--- src/rtl/fetch_pkg.sv ---
// fetch_pkg: shared widths, NOP encoding and queue entry layout for the fetch queue
package fetch_pkg;
  localparam int XLEN_C = 32;
  localparam logic [XLEN_C-1:0] NOP_INSTR = 32'h0000_0013;
  typedef struct packed {
    logic [XLEN_C-1:0] pc;
    logic [XLEN_C-1:0] instr;
  } fq_entry_t;
endpackage

--- src/rtl/fq_storage.sv ---
// fq_storage: unreset entry array with two write ports at tail and two async read ports at head
module fq_storage
  import fetch_pkg::*;
#(
  parameter int DEPTH = 8,
  localparam int AW = $clog2(DEPTH)
) (
  input  logic                 clk,
  input  logic [1:0]           we,
  input  logic [AW-1:0]        waddr,
  input  fq_entry_t [1:0]      wdata,
  input  logic [AW-1:0]        raddr,
  output fq_entry_t [1:0]      rdata
);
  fq_entry_t mem [DEPTH];
  always_ff @(posedge clk) begin
    if (we[0]) mem[waddr] <= wdata[0];
    if (we[1]) mem[waddr + AW'(1)] <= wdata[1];
  end
  assign rdata[0] = mem[raddr];
  assign rdata[1] = mem[raddr + AW'(1)];
endmodule

--- src/rtl/inst_fetch_queue.sv ---
// inst_fetch_queue: 2-wide in-order instruction buffer between fetch and dual decode
module inst_fetch_queue
  import fetch_pkg::*;
#(
  parameter int DEPTH = 8,
  parameter int XLEN = XLEN_C,
  localparam int AW = $clog2(DEPTH),
  localparam int CW = AW + 1
) (
  input  logic              clk_i,
  input  logic              rst_i,
  input  logic              flush_i,
  input  logic [1:0]        enq_valid_i,
  input  logic [2*XLEN-1:0] enq_instr_i,
  input  logic [2*XLEN-1:0] enq_pc_i,
  output logic              enq_ready_o,
  output logic [1:0]        deq_valid_o,
  output logic [2*XLEN-1:0] deq_instr_o,
  output logic [2*XLEN-1:0] deq_pc_o,
  input  logic [1:0]        deq_accept_i,
  output logic [CW-1:0]     count_o
);
  logic [AW-1:0] head, tail;
  logic [CW-1:0] count, enq_n, deq_n;
  logic enq_fire;
  fq_entry_t [1:0] wdata, rdata;
  assign enq_ready_o = count <= CW'(DEPTH - 2);
  assign enq_fire = enq_ready_o & enq_valid_i[0] & ~flush_i & ~rst_i;
  assign enq_n = enq_fire ? (enq_valid_i[1] ? CW'(2) : CW'(1)) : '0;
  assign deq_valid_o = {count >= CW'(2), count != '0};
  assign deq_n = CW'(deq_accept_i[0] & deq_valid_o[0]) + CW'(deq_accept_i[0] & deq_accept_i[1] & deq_valid_o[1]);
  assign wdata[0] = '{pc: enq_pc_i[XLEN-1:0], instr: enq_instr_i[XLEN-1:0]};
  assign wdata[1] = '{pc: enq_pc_i[2*XLEN-1:XLEN], instr: enq_instr_i[2*XLEN-1:XLEN]};
  fq_storage #(.DEPTH(DEPTH)) u_storage (
    .clk(clk_i),
    .we({enq_fire & enq_valid_i[1], enq_fire}),
    .waddr(tail),
    .wdata(wdata),
    .raddr(head),
    .rdata(rdata)
  );
  always_ff @(posedge clk_i) begin
    if (rst_i || flush_i) begin
      head <= '0;
      tail <= '0;
      count <= '0;
    end else begin
      head <= head + deq_n[AW-1:0];
      tail <= tail + enq_n[AW-1:0];
      count <= count + enq_n - deq_n;
    end
  end
  always_ff @(posedge clk_i) assert (rst_i || enq_valid_i != 2'b10);
  assign count_o = count;
  assign deq_instr_o = {deq_valid_o[1] ? rdata[1].instr : NOP_INSTR,
                        deq_valid_o[0] ? rdata[0].instr : NOP_INSTR};
  assign deq_pc_o = {deq_valid_o[1] ? rdata[1].pc : {XLEN{1'b0}},
                     deq_valid_o[0] ? rdata[0].pc : {XLEN{1'b0}}};
endmodule

--- config.mk ---
export PLATFORM = ihp-sg13g2
export DESIGN_NAME = inst_fetch_queue
export DESIGN_NICKNAME = d
export VERILOG_FILES = /design/src/rtl/fetch_pkg.sv /design/src/rtl/fq_storage.sv /design/src/rtl/inst_fetch_queue.sv
export SDC_FILE = /design/constraint.sdc
export NUM_CORES = 1
export LEC_CHECK = 0
export BUFFER_PORTS_ARGS = -buffer_cell sg13g2_buf_2
export CORE_MARGIN = 30
export CORE_UTILIZATION = 45
export CTS_CLUSTER_DIAMETER = 60
export DETAILED_ROUTE_END_ITERATION = 16
export HOLD_SLACK_MARGIN = 0.05
export PLACE_DENSITY_LB_ADDON = 0.15
export SYNTH_ARGS = -nofsm -noshare
export SYNTH_HDL_FRONTEND = slang
export SYNTH_HIERARCHICAL = 1
export SYNTH_SLANG_ARGS = --single-unit
--- constraint.sdc ---
create_clock -name clk_i -period 1.5 [get_ports clk_i]
set_input_delay 0 -clock clk_i [delete_from_list [all_inputs] [get_ports clk_i]]
set_output_delay 0 -clock clk_i [all_outputs]
set_load 0.005 [all_outputs]
==> reports/metrics.csv, run 1 <==
stage;metric;value;unit
timing;PnR worst setup slack;-0.122;ns
routing;drt wl/cell;37.0;microns
routing;DRC violations left;0;
placement;DPL Wire Length;117;mm
power;switching power;8620;uW
timing;Peak Freq;0.617;GHz
global_route;first-pass GRT wire length;227;mm
global_route;largest net degree at the start of global routing;17;
routing;via count;26562;
worst_setup_path;CP Max Fanout;8;
power;Sw Share;19.0;%
worst_setup_path;Critical Path Source Type;flop;
yosys;mapped cell area;0.0635;sq mm
timing;Fin. Hold Viols;0;
placement;gpl congestion;0.534;
worst_setup_path;Reg2Reg Depth;12;
layout;final net count;4369;
hold_path;hold depth;5;
run_status;status;complete, but fails checks;
yosys;synth warn;4;
timing;Layout Skew;0.0116;ns
worst_setup_path;CP Class;reg -> reg;
layout;commonest non-fill, non-tap cell in the layout;mux2_1;
floorplan;die area;0.190;sq mm
layout;share of cells above drive strength 1;24.0;%
routing;Via density;6.18;
layout;synthesis-to-finish area growth;35.8;%
layout;number of diodes;0;
clock_network;H-tree depth;4;
worst_setup_path;Worst path depth;12;
power;combinational share of power;13.1;%
layout;Layout Cells excl Fill;4301;
worst_setup_path;slowest cell delay on critical path;0.19;ns
routing;WL final;159;mm
routing;ANT nets after route;0;
worst_setup_path;Setup crit end kind;flop;
yosys;Post-Syn Instances;2967;
timing;max-slew violations;0;
clock_network;Inserted Clock Buffers;103;
timing;worst slew margin relative to its limit;89.2;%
power;LEAKAGE;4.31;uW
floorplan;Row Count;99;
yosys;Seq/Total Area, Yosys;40.3;%
timing;endpoints failing setup;281;
power;worst vdd rail ir drop;7.13;mV
worst_setup_path;worst path cell trace;nor2b_2, and4_2, buf_8, buf_1, nand2b_2, buf_1, nor2_2, buf_2, buf_16, buf_16, mux2_1, mux2_1;
yosys;mean post-synth cell area;21.4;sq um
clock_network;CTS tree;done;
floorplan;Die Width;436;microns
run_status;failing checks;fanout limit, setup timing;
floorplan;die height;436;microns
clock_network;Clk Latency, worst-skew pair;0.36;ns
timing;Tightest Pin Transition;0.271;ns
hold_path;HP Class;in -> reg;
yosys;top_reg_cell synth;dfrbpq_1;
clock_network;Max Buffers Root-to-Sink;3;
worst_setup_path;WP data arrival;1.85;ns
power;power share of the clock group;39.4;%
floorplan;core area;0.140;sq mm
layout;most frequent cells in the layout;849 x mux2_1, 522 x tiehi, 517 x dfrbpq_1;
layout;post-layout util;61.4;%
power;part of the power in registers;47.5;%
floorplan;Starting Density;45.2;%
global_route;initial antenna violation count;0;
timing;max-fanout violation count;1;
routing;DR iter-0 viols;1436;
worst_setup_path;WP buf/inv;6;
timing;Final min period;1.62;ns
worst_setup_path;Req. time, crit path;1.72;ns
worst_setup_path;CP max stage cell;and4_2;
clock_network;clock slew at reported path FFs;0.02;ns
power;Power Dens Cells;526;mW/mm^2
floorplan;io pins;270;
global_route;Global Route Usage Sum;10.4;%
run;number of max-cap violations;0;
power;internal power;36800;uW
global_route;grt ovf;0;
floorplan;tap cells;0;
placement;Port Buffers;269;
timing;part of the cycle the worst path needs;108;%
yosys;Yosys reg bits;522;
clock_network;CTS Sinks;522;
routing;drt pass-1 iters;5;
worst_setup_path;delay-heaviest family, CP;buffers and inverters;
placement;DP Cell Count;3828;
global_route;vias in the first global route;27699;
yosys;count of different cell masters after synthesis;40;
clock_network;clock root cell;buf_16;
timing;unrepaired setup endpoints after global routing;true;
## layer usage
layer / track usage [%] / wire length [microns] / vias up
Metal1: - / - / 13316
Metal2: 26.1 / 86800 / 12677
Metal3: 16.5 / 68300 / 569
Metal4: 0.138 / 4110 / 0
Metal5: 0 / 0 / -
## timing repair
action,in CTS,in global routing
setup buffers,99,97
resized for setup,394,443
endpoints found under the setup margin,618,635
pin swaps,22,60
hold buffers,134,0
endpoints found under the hold margin,520,0
## synth_stat cells (2+ instances only)
cell type	n	area, sq um
tiehi	2	14.5
nor2b_1	15	136
xnor2_1	5	72.6
o21ai_1	232	2100
nor2_1	28	203
nand2_1	94	682
mux2_1	880	16000
xor2_1	5	72.6
nand4_1	4	43.5
a21oi_1	75	680
buf_16	8	363
inv_1	157	855
buf_4	51	740
nand2b_1	16	145
mux4_1	157	5980
nor3_1	4	36.3
buf_8	205	4840
mux2_2	5	99.8
nand2_2	4	43.5
nand3_1	4	36.3
nor4_1	2	21.8
dfrbpq_1	522	25600
nor2_2	9	98.0
a22oi_1	170	1840
and2_1	185	1680
buf_2	83	753
or2_1	5	45.4
nor3_2	2	32.7
buf_1	27	196
## path summary, 6_finish.rpt
check	slack, ns	startpoint	endpoint
worst max register to register	-0.12	count_o[3]$_SDFF_PP0_	u_storage/mem[2][17]$_DFFE_PP_
worst max-delay path	-0.12	count_o[3]$_SDFF_PP0_	u_storage/mem[2][17]$_DFFE_PP_
worst min-delay path	0.13	enq_valid_i[1]	count_o[0]$_SDFF_PP0_
worst min register to register	0.30	u_storage/mem[3][58]$_DFFE_PP_	u_storage/mem[3][58]$_DFFE_PP_
## cell families after synthesis
family	count (synthesis)	share of synthesized area [%]
other	2	0.0229
and+or+nand+nor	382	5.26
buffers and inverters	532	12.2
DFF	522	40.3
muxes	1042	34.7
AOI/OAI and AO/OA	477	7.29
xor gates and xnor gates	10	0.229
## power groups by stage
stage | combinational, uW | sequential [uW] | clock [uW]
4_1_cts | 5650 | 21500 | 17900
6_report | 5950 | 21600 | 17900
2_1_floorplan | 4040 | 21300 | 0
5_1_grt | 6430 | 21700 | 18600
3_5_place_dp | 5150 | 21700 | 0
3_3_place_gp | 5060 | 21600 | 0
## registers in the layout, indices dropped and copies added, names as in the netlist
name,cells
head,3
u_storage/mem,512
count_o,4
tail,3
## layout make-up
class,count,area (sq um)
clock buffer,134,5820
tie,522,3790
inverter,158,875
multi-input combinational,1911,30500
fill,6646,54200
timing repair buffer,1016,19500
sequential,522,25600
clock inverter,38,241
## worst register-to-register path, stage delays in order, from the launching register on
cell and delay, ns:
dfrbpq_2 0.18, nor2b_2 0.05, and4_2 0.19, buf_8 0.10, buf_1 0.09, nand2b_2 0.08
buf_1 0.09, nor2_2 0.12, buf_2 0.14, buf_16 0.09, buf_16 0.09, mux2_1 0.16
mux2_1 0.12
## per-stage QoR
| step | setup slack (ns) | cell area [sq um] | hold slack, ns | power [uW] | TNS [ns] |
|---|---|---|---|---|---|
| finish | -0.122 | 86300 | 0.130 | 45400 | -11.07 |
| global route | -0.251 | 86300 | 0.107 | 46700 | -73.84 |
| CTS | -0.184 | 81200 | 0.0576 | 45100 | -24.41 |
| detailed placement | -0.195 | 68600 | 0.220 | 26800 | -43.29 |
| global placement | -0.169 | 68600 | 0.217 | 26600 | -37.15 |
| floorplan | 0.0763 | 67300 | 0.125 | 25400 | 0 |
(Power assumes the default switching activity.)
==> inputs of run 2 (changes only) <==
- CORE_ASPECT_RATIO: not set -> 1.25
- CTS_CLUSTER_DIAMETER: 60 -> not set
==> run 2 against run 1 <==
Against the previous run: the flow still finishes with violations (fanout limit, setup timing); global-route usage shrank 0.18 points; non-clock buffer count fell by 11; die area rose by 0.15%; final area shrank 2.9%; final cell count down 2.0%; setup slack better by 0.016 ns; via count fell by 1.3%; register-to-register slack better by 0.04 ns; wire length is 2.2% lower; sequential share of layout area increased by 0.89 points; maximum frequency grew 1.0%.
==> reports/metrics.csv, run 2 (synthesis gave the netlist of run 1 again) <==
stage;metric;value;unit
power;internal power;33700;uW
worst_setup_path;slowest cell delay on critical path;0.25;ns
power;LEAKAGE;4.44;uW
worst_setup_path;WP data arrival;1.61;ns
worst_setup_path;Req. time, crit path;1.50;ns
power;Sw Share;18.8;%
floorplan;core area;0.141;sq mm
worst_setup_path;CP max stage cell;dfrbpq_2;
worst_setup_path;CP Max Fanout;4;
run_status;status;complete, but fails checks;
floorplan;die area;0.190;sq mm
routing;DR WL Metal3;67.0;mm
timing;Fin Setup TNS;-7.88;ns
routing;DR iter-0 viols;1483;
clock_network;CTS Sinks;522;
placement;DPL Wire Length;116;mm
global_route;first-pass GRT wire length;225;mm
routing;drt wl/cell;36.9;microns
routing;via count;26227;
worst_setup_path;CP Class;reg -> out;
clock_network;CTS tree;done;
routing;WL final;156;mm
routing;Via density;6.22;
power;part of the power in registers;51.8;%
global_route;grt ovf;0;
layout;post-layout util;59.5;%
placement;gpl congestion;0.528;
global_route;Global Route Usage Sum;10.3;%
timing;Final min period;1.61;ns
run_status;failing checks;fanout limit, setup timing;
timing;Layout Skew;0.00959;ns
clock_network;clock slew at reported path FFs;0.03;ns
global_route;initial antenna violation count;0;
clock_network;clock root cell;buf_16;
routing;drt pass-1 iters;5;
hold_path;HP Class;in -> reg;
power;Power Dens Cells;495;mW/mm^2
power;worst vdd rail ir drop;17.8;mV
layout;Largest register FFs;512;
layout;number of diodes;0;
layout;most frequent cells in the layout;866 x mux2_1, 522 x tiehi, 518 x dfrbpq_1;
routing;DRC violations left;0;
floorplan;Starting Density;45.1;%
clock_network;Max Buffers Root-to-Sink;3;
layout;share of cells above drive strength 1;21.5;%
power;Tot Pwr;41500;uW
layout;Reg with most FFs;u_storage/mem;
floorplan;die height;480;microns
timing;max-fanout violation count;1;
floorplan;Die Width;396;microns
placement;Port Buffers;269;
layout;final net count;4338;
timing;unrepaired setup endpoints after global routing;true;
worst_setup_path;Critical Path Source Type;flop;
worst_setup_path;worst path cell trace;nand2_2, xnor2_1, buf_8, buf_16, mux4_1, mux2_1, and2_1, buf_2;
routing;ANT nets after route;0;
global_route;vias in the first global route;27419;
clock_network;Clk Latency, worst-skew pair;0.35;ns
timing;PnR worst setup slack;-0.106;ns
timing;max-slew violations;0;
timing;Tightest Pin Transition;0.354;ns
floorplan;Row Count;111;
worst_setup_path;Setup crit end kind;output port;
worst_setup_path;r2r setup slk;-0.08;ns
timing;worst slew margin relative to its limit;85.9;%
routing;DR WL Metal4;3.70;mm
floorplan;tap cells;0;
clock_network;H-tree depth;4;
routing;Metal2 Wirelength;85.0;mm
timing;part of the cycle the worst path needs;107;%
power;power share of the clock group;34.2;%
floorplan;io pins;270;
timing;Fin. Hold Viols;0;
clock_network;Inserted Clock Buffers;83;
layout;fill cell count;6797;
timing;endpoints failing setup;295;
power;combinational share of power;14.0;%
power;switching power;7820;uW
run;number of max-cap violations;0;
layout;synthesis-to-finish area growth;31.9;%
timing;Peak Freq;0.623;GHz
layout;commonest non-fill, non-tap cell in the layout;mux2_1;
global_route;largest net degree at the start of global routing;17;
run 2: cell count changes in the layout (fill, tap and decap cells not counted), sizes merged:
| cell | before | now |
|---|---|---|
| inv | 196 | 158 |
| buf | 1016 | 969 |
run 2: final cells by class:
cell class	count	area, sq um	area share [%]
multi-input cells	1911	30400	36.2
clock buffers	98	4450	5.31
flip-flops and latches	522	25600	30.5
tie cells	522	3790	4.52
repair buffers	1005	18700	22.3
inverters	158	875	1.04
run 2: through the flow:
step / hold slack, ns / instance area, sq um / instances / setup slack (ns)
final: 0.219 / 83800 / 4216 / -0.106
after global routing: 0.192 / 83800 / 4216 / -0.247
after CTS: 0.160 / 79200 / 4128 / -0.158
after detailed placement: 0.259 / 68700 / 3830 / -0.187
after global placement: 0.259 / 68700 / 3830 / -0.159
after floorplan: 0.125 / 67300 / 3487 / 0.0763
run 2: worst paths after layout:
| check | startpoint | endpoint | cells past startpoint |
|---|---|---|---|
| worst max-delay path | head[1]$_SDFF_PP0_ | deq_pc_o[48] | 8 |
| worst min register to register | u_storage/mem[7][27]$_DFFE_PP_ | u_storage/mem[7][27]$_DFFE_PP_ | 2 |
| worst max register to register | count_o[2]$_SDFF_PP0_ | u_storage/mem[4][41]$_DFFE_PP_ | 11 |
| worst min-delay path | enq_valid_i[0] | tail[1]$_SDFF_PP0_ | 7 |
run 2: power groups by stage:
stage	sequential (uW)	clock, uW	combinational (uW)
floorplan	21300	0	4040
global placement	21600	0	5030
detailed placement	21600	0	5120
CTS	21500	14300	5570
global route	21700	14800	6280
finish	21500	14200	5800
run 2: repair_timing:
| action | CTS | global route |
|---|---|---|
| hold endpoints to repair | 518 | 0 |
| gates resized for setup | 378 | 367 |
| hold buffers | 134 | 0 |
| endpoints found under the setup margin | 572 | 606 |
| pin swaps | 19 | 57 |
| setup buffers | 67 | 103 |
run 2: worst max-delay path, delay by kind of cell, from the launching register on:
kind	cells	cell delay, ns
XOR/XNOR	1	0.19
buffers and inverters	3	0.32
flip-flops	1	0.25
multiplexers	2	0.35
AND/OR/NAND/NOR	2	0.15
run 2: per-layer routing:
layer | up-vias | global-route usage [%] | share of wire, %
Metal5 | - | 0 | 0.0019
Metal4 | 2 | 0.165 | 2.4
Metal2 | 12487 | 25.7 | 55
Metal1 | 13196 | - | -
Metal3 | 542 | 16.2 | 43
==> inputs of run 3 (changes only) <==
- clock period: 1.5 -> 1.4 ns (I/O delays scaled with it)
==> run 3 against run 2 <==
Against the previous run: the run still ends with fanout limit, setup timing unresolved; die area unchanged; highest routed layer is now Metal4; hold slack lost 0.055 ns; power rose by 7.4%; non-clock buffer count fell by 24; clock skew decreased by 0.00057 ns; wire length down 0.54%; clock power rose by 7%; via count up 0.28%; sequential power is 7% higher; setup slack got worse by 0.075 ns.
==> reports/metrics.csv, run 3 (synthesis gave the netlist of run 1 again) <==
stage;metric;value;unit
run_status;status;complete, but fails checks;
run_status;failing checks;fanout limit, setup timing;
global_route;Global Route Usage Sum;10.3;%
run;number of max-cap violations;0;
worst_setup_path;Reg2Reg Depth;11;
placement;Port Buffers;269;
power;Power Dens Cells;537;mW/mm^2
global_route;initial antenna violation count;0;
layout;number of diodes;0;
floorplan;Row Count;111;
clock_network;clock slew at reported path FFs;0.03;ns
clock_network;Clk Latency, worst-skew pair;0.34;ns
clock_network;clock root cell;buf_16;
floorplan;Die Width;396;microns
routing;Metal2 Wirelength;86.1;mm
routing;drt pass-1 iters;5;
worst_setup_path;CP Class;reg -> out;
timing;Final min period;1.58;ns
placement;gpl congestion;0.524;
floorplan;io pins;270;
floorplan;die height;480;microns
timing;Fin Setup TNS;-41.76;ns
floorplan;core area;0.141;sq mm
timing;Hold Slack;0.164;ns
routing;DR iter-0 viols;1526;
timing;Tightest Pin Transition;0.255;ns
hold_path;worst hold path startpoint;enq_valid_i[1];
timing;endpoints failing setup;596;
layout;commonest non-fill, non-tap cell in the layout;mux2_1;
worst_setup_path;delay-heaviest family, CP;buffers and inverters;
layout;final net count;4314;
timing;worst slew margin relative to its limit;89.8;%
global_route;vias in the first global route;27417;
hold_path;Worst Hold Path EP;count_o[0]$_SDFF_PP0_;
worst_setup_path;WP buf/inv;5;
hold_path;hold depth;5;
timing;Layout Skew;0.00902;ns
floorplan;tap cells;0;
power;LEAKAGE;4.45;uW
global_route;grt ovf;0;
worst_setup_path;Req. time, crit path;1.40;ns
routing;Via density;6.27;
timing;max-slew violations;0;
layout;Reg with most FFs;u_storage/mem;
hold_path;HP Class;in -> reg;
clock_network;CTS Sinks;522;
clock_network;Max Buffers Root-to-Sink;3;
routing;via count;26300;
clock_network;H-tree depth;4;
worst_setup_path;worst r2r src;count_o[3]$_SDFF_PP0_;
global_route;largest net degree at the start of global routing;17;
worst_setup_path;Critical Path Source Type;flop;
layout;share of cells above drive strength 1;22.3;%
floorplan;die area;0.190;sq mm
worst_setup_path;R2R Path End;u_storage/mem[1][22]$_DFFE_PP_;
power;worst vdd rail ir drop;11.4;mV
worst_setup_path;WP data arrival;1.58;ns
layout;most frequent cells in the layout;858 x mux2_1, 522 x tiehi, 518 x dfrbpq_1;
worst_setup_path;CP Max Fanout;7;
timing;Peak Freq;0.633;GHz
placement;DP Cell Count;3847;
routing;DR top layer;Metal4;
routing;DR WL Metal3;63.8;mm
floorplan;Starting Density;45.1;%
routing;ANT nets after route;0;
layout;Layout Cells excl Fill;4192;
worst_setup_path;worst path cell trace;inv_8, xnor2_1, buf_4, buf_8, buf_16, mux4_1, mux2_1, and2_1, buf_2;
worst_setup_path;CP max stage cell;mux4_1;
layout;fill cell count;6931;
timing;unrepaired setup endpoints after global routing;true;
routing;WL final;155;mm
worst_setup_path;r2r setup slk;-0.15;ns
worst_setup_path;slowest cell delay on critical path;0.27;ns
layout;synthesis-to-finish area growth;30.6;%
timing;PnR worst setup slack;-0.180;ns
global_route;first-pass GRT wire length;225;mm
timing;part of the cycle the worst path needs;113;%
clock_network;Inserted Clock Buffers;83;
timing;max-fanout violation count;1;
timing;Fin. Hold Viols;0;
placement;DPL Wire Length;117;mm
clock_network;CTS tree;done;
routing;drt wl/cell;36.9;microns
worst_setup_path;Setup crit end kind;output port;
routing;DRC violations left;0;
placement;dpl ws;-0.205;ns
routing;DR WL Metal4;4.91;mm
layout;Largest register FFs;512;
run 3: report_power, final:
part	switching, uW	internal, uW
combinational	2510	3820
sequential	869	22200
clock	5030	10200
total	8410	36200
run 3: repair_timing:
item	4_1_cts	5_1_grt
hold buffers	134	0
endpoints found under the hold margin	517	0
setup endpoints to repair	616	639
pin swaps	30	32
setup buffers	82	44
resized for setup	406	200
run 3: layout make-up:
type	instances	area, sq um	area share, %
multi-input combinational	1911	30500	36.8
sequential	522	25600	30.8
timing repair buffer	981	17800	21.4
clock buffer	98	4450	5.36
tie	522	3790	4.57
inverter	158	873	1.05
run 3: metrics by stage:
step                      cell area [sq um]  utilization, %  power (uW)
after global routing                  83000            58.9       45900
after global placement                69900            49.6       28500
final                                 83000            58.9       44600
after detailed placement              69900            49.6       28700
after floorplan                       67300               -       27200
after CTS                             80700            57.3       44400
run 3: worst max path at each step:
stage,startpoint,endpoint,depth (start not counted)
floorplan,count_o[2]$_SDFF_PP0_,u_storage/mem[5][48]$_DFFE_PP_,10
global placement,count_o[3]$_SDFF_PP0_,u_storage/mem[0][29]$_DFFE_PP_,8
detailed placement,count_o[3]$_SDFF_PP0_,u_storage/mem[0][39]$_DFFE_PP_,8
CTS,head[2]$_SDFF_PP0_,deq_pc_o[48],9
global route,head[1]$_SDFF_PP0_,deq_pc_o[15],8
finish,head[2]$_SDFF_PP0_,deq_pc_o[48],9
run 3: tightest hold or removal path, stage by stage:
cell and delay [ns]:
buf_2 0.07, buf_1 0.15, nor2_1 0.11, xor2_1 0.10, nor2_1 0.03
run 3: layer usage:
| layer | track usage, % | vias to the layer above |
|---|---|---|
| Metal5 | 0 | - |
| Metal3 | 15.3 | 590 |
| Metal2 | 26.5 | 12572 |
| Metal1 | - | 13138 |
| Metal4 | 0.596 | 0 |
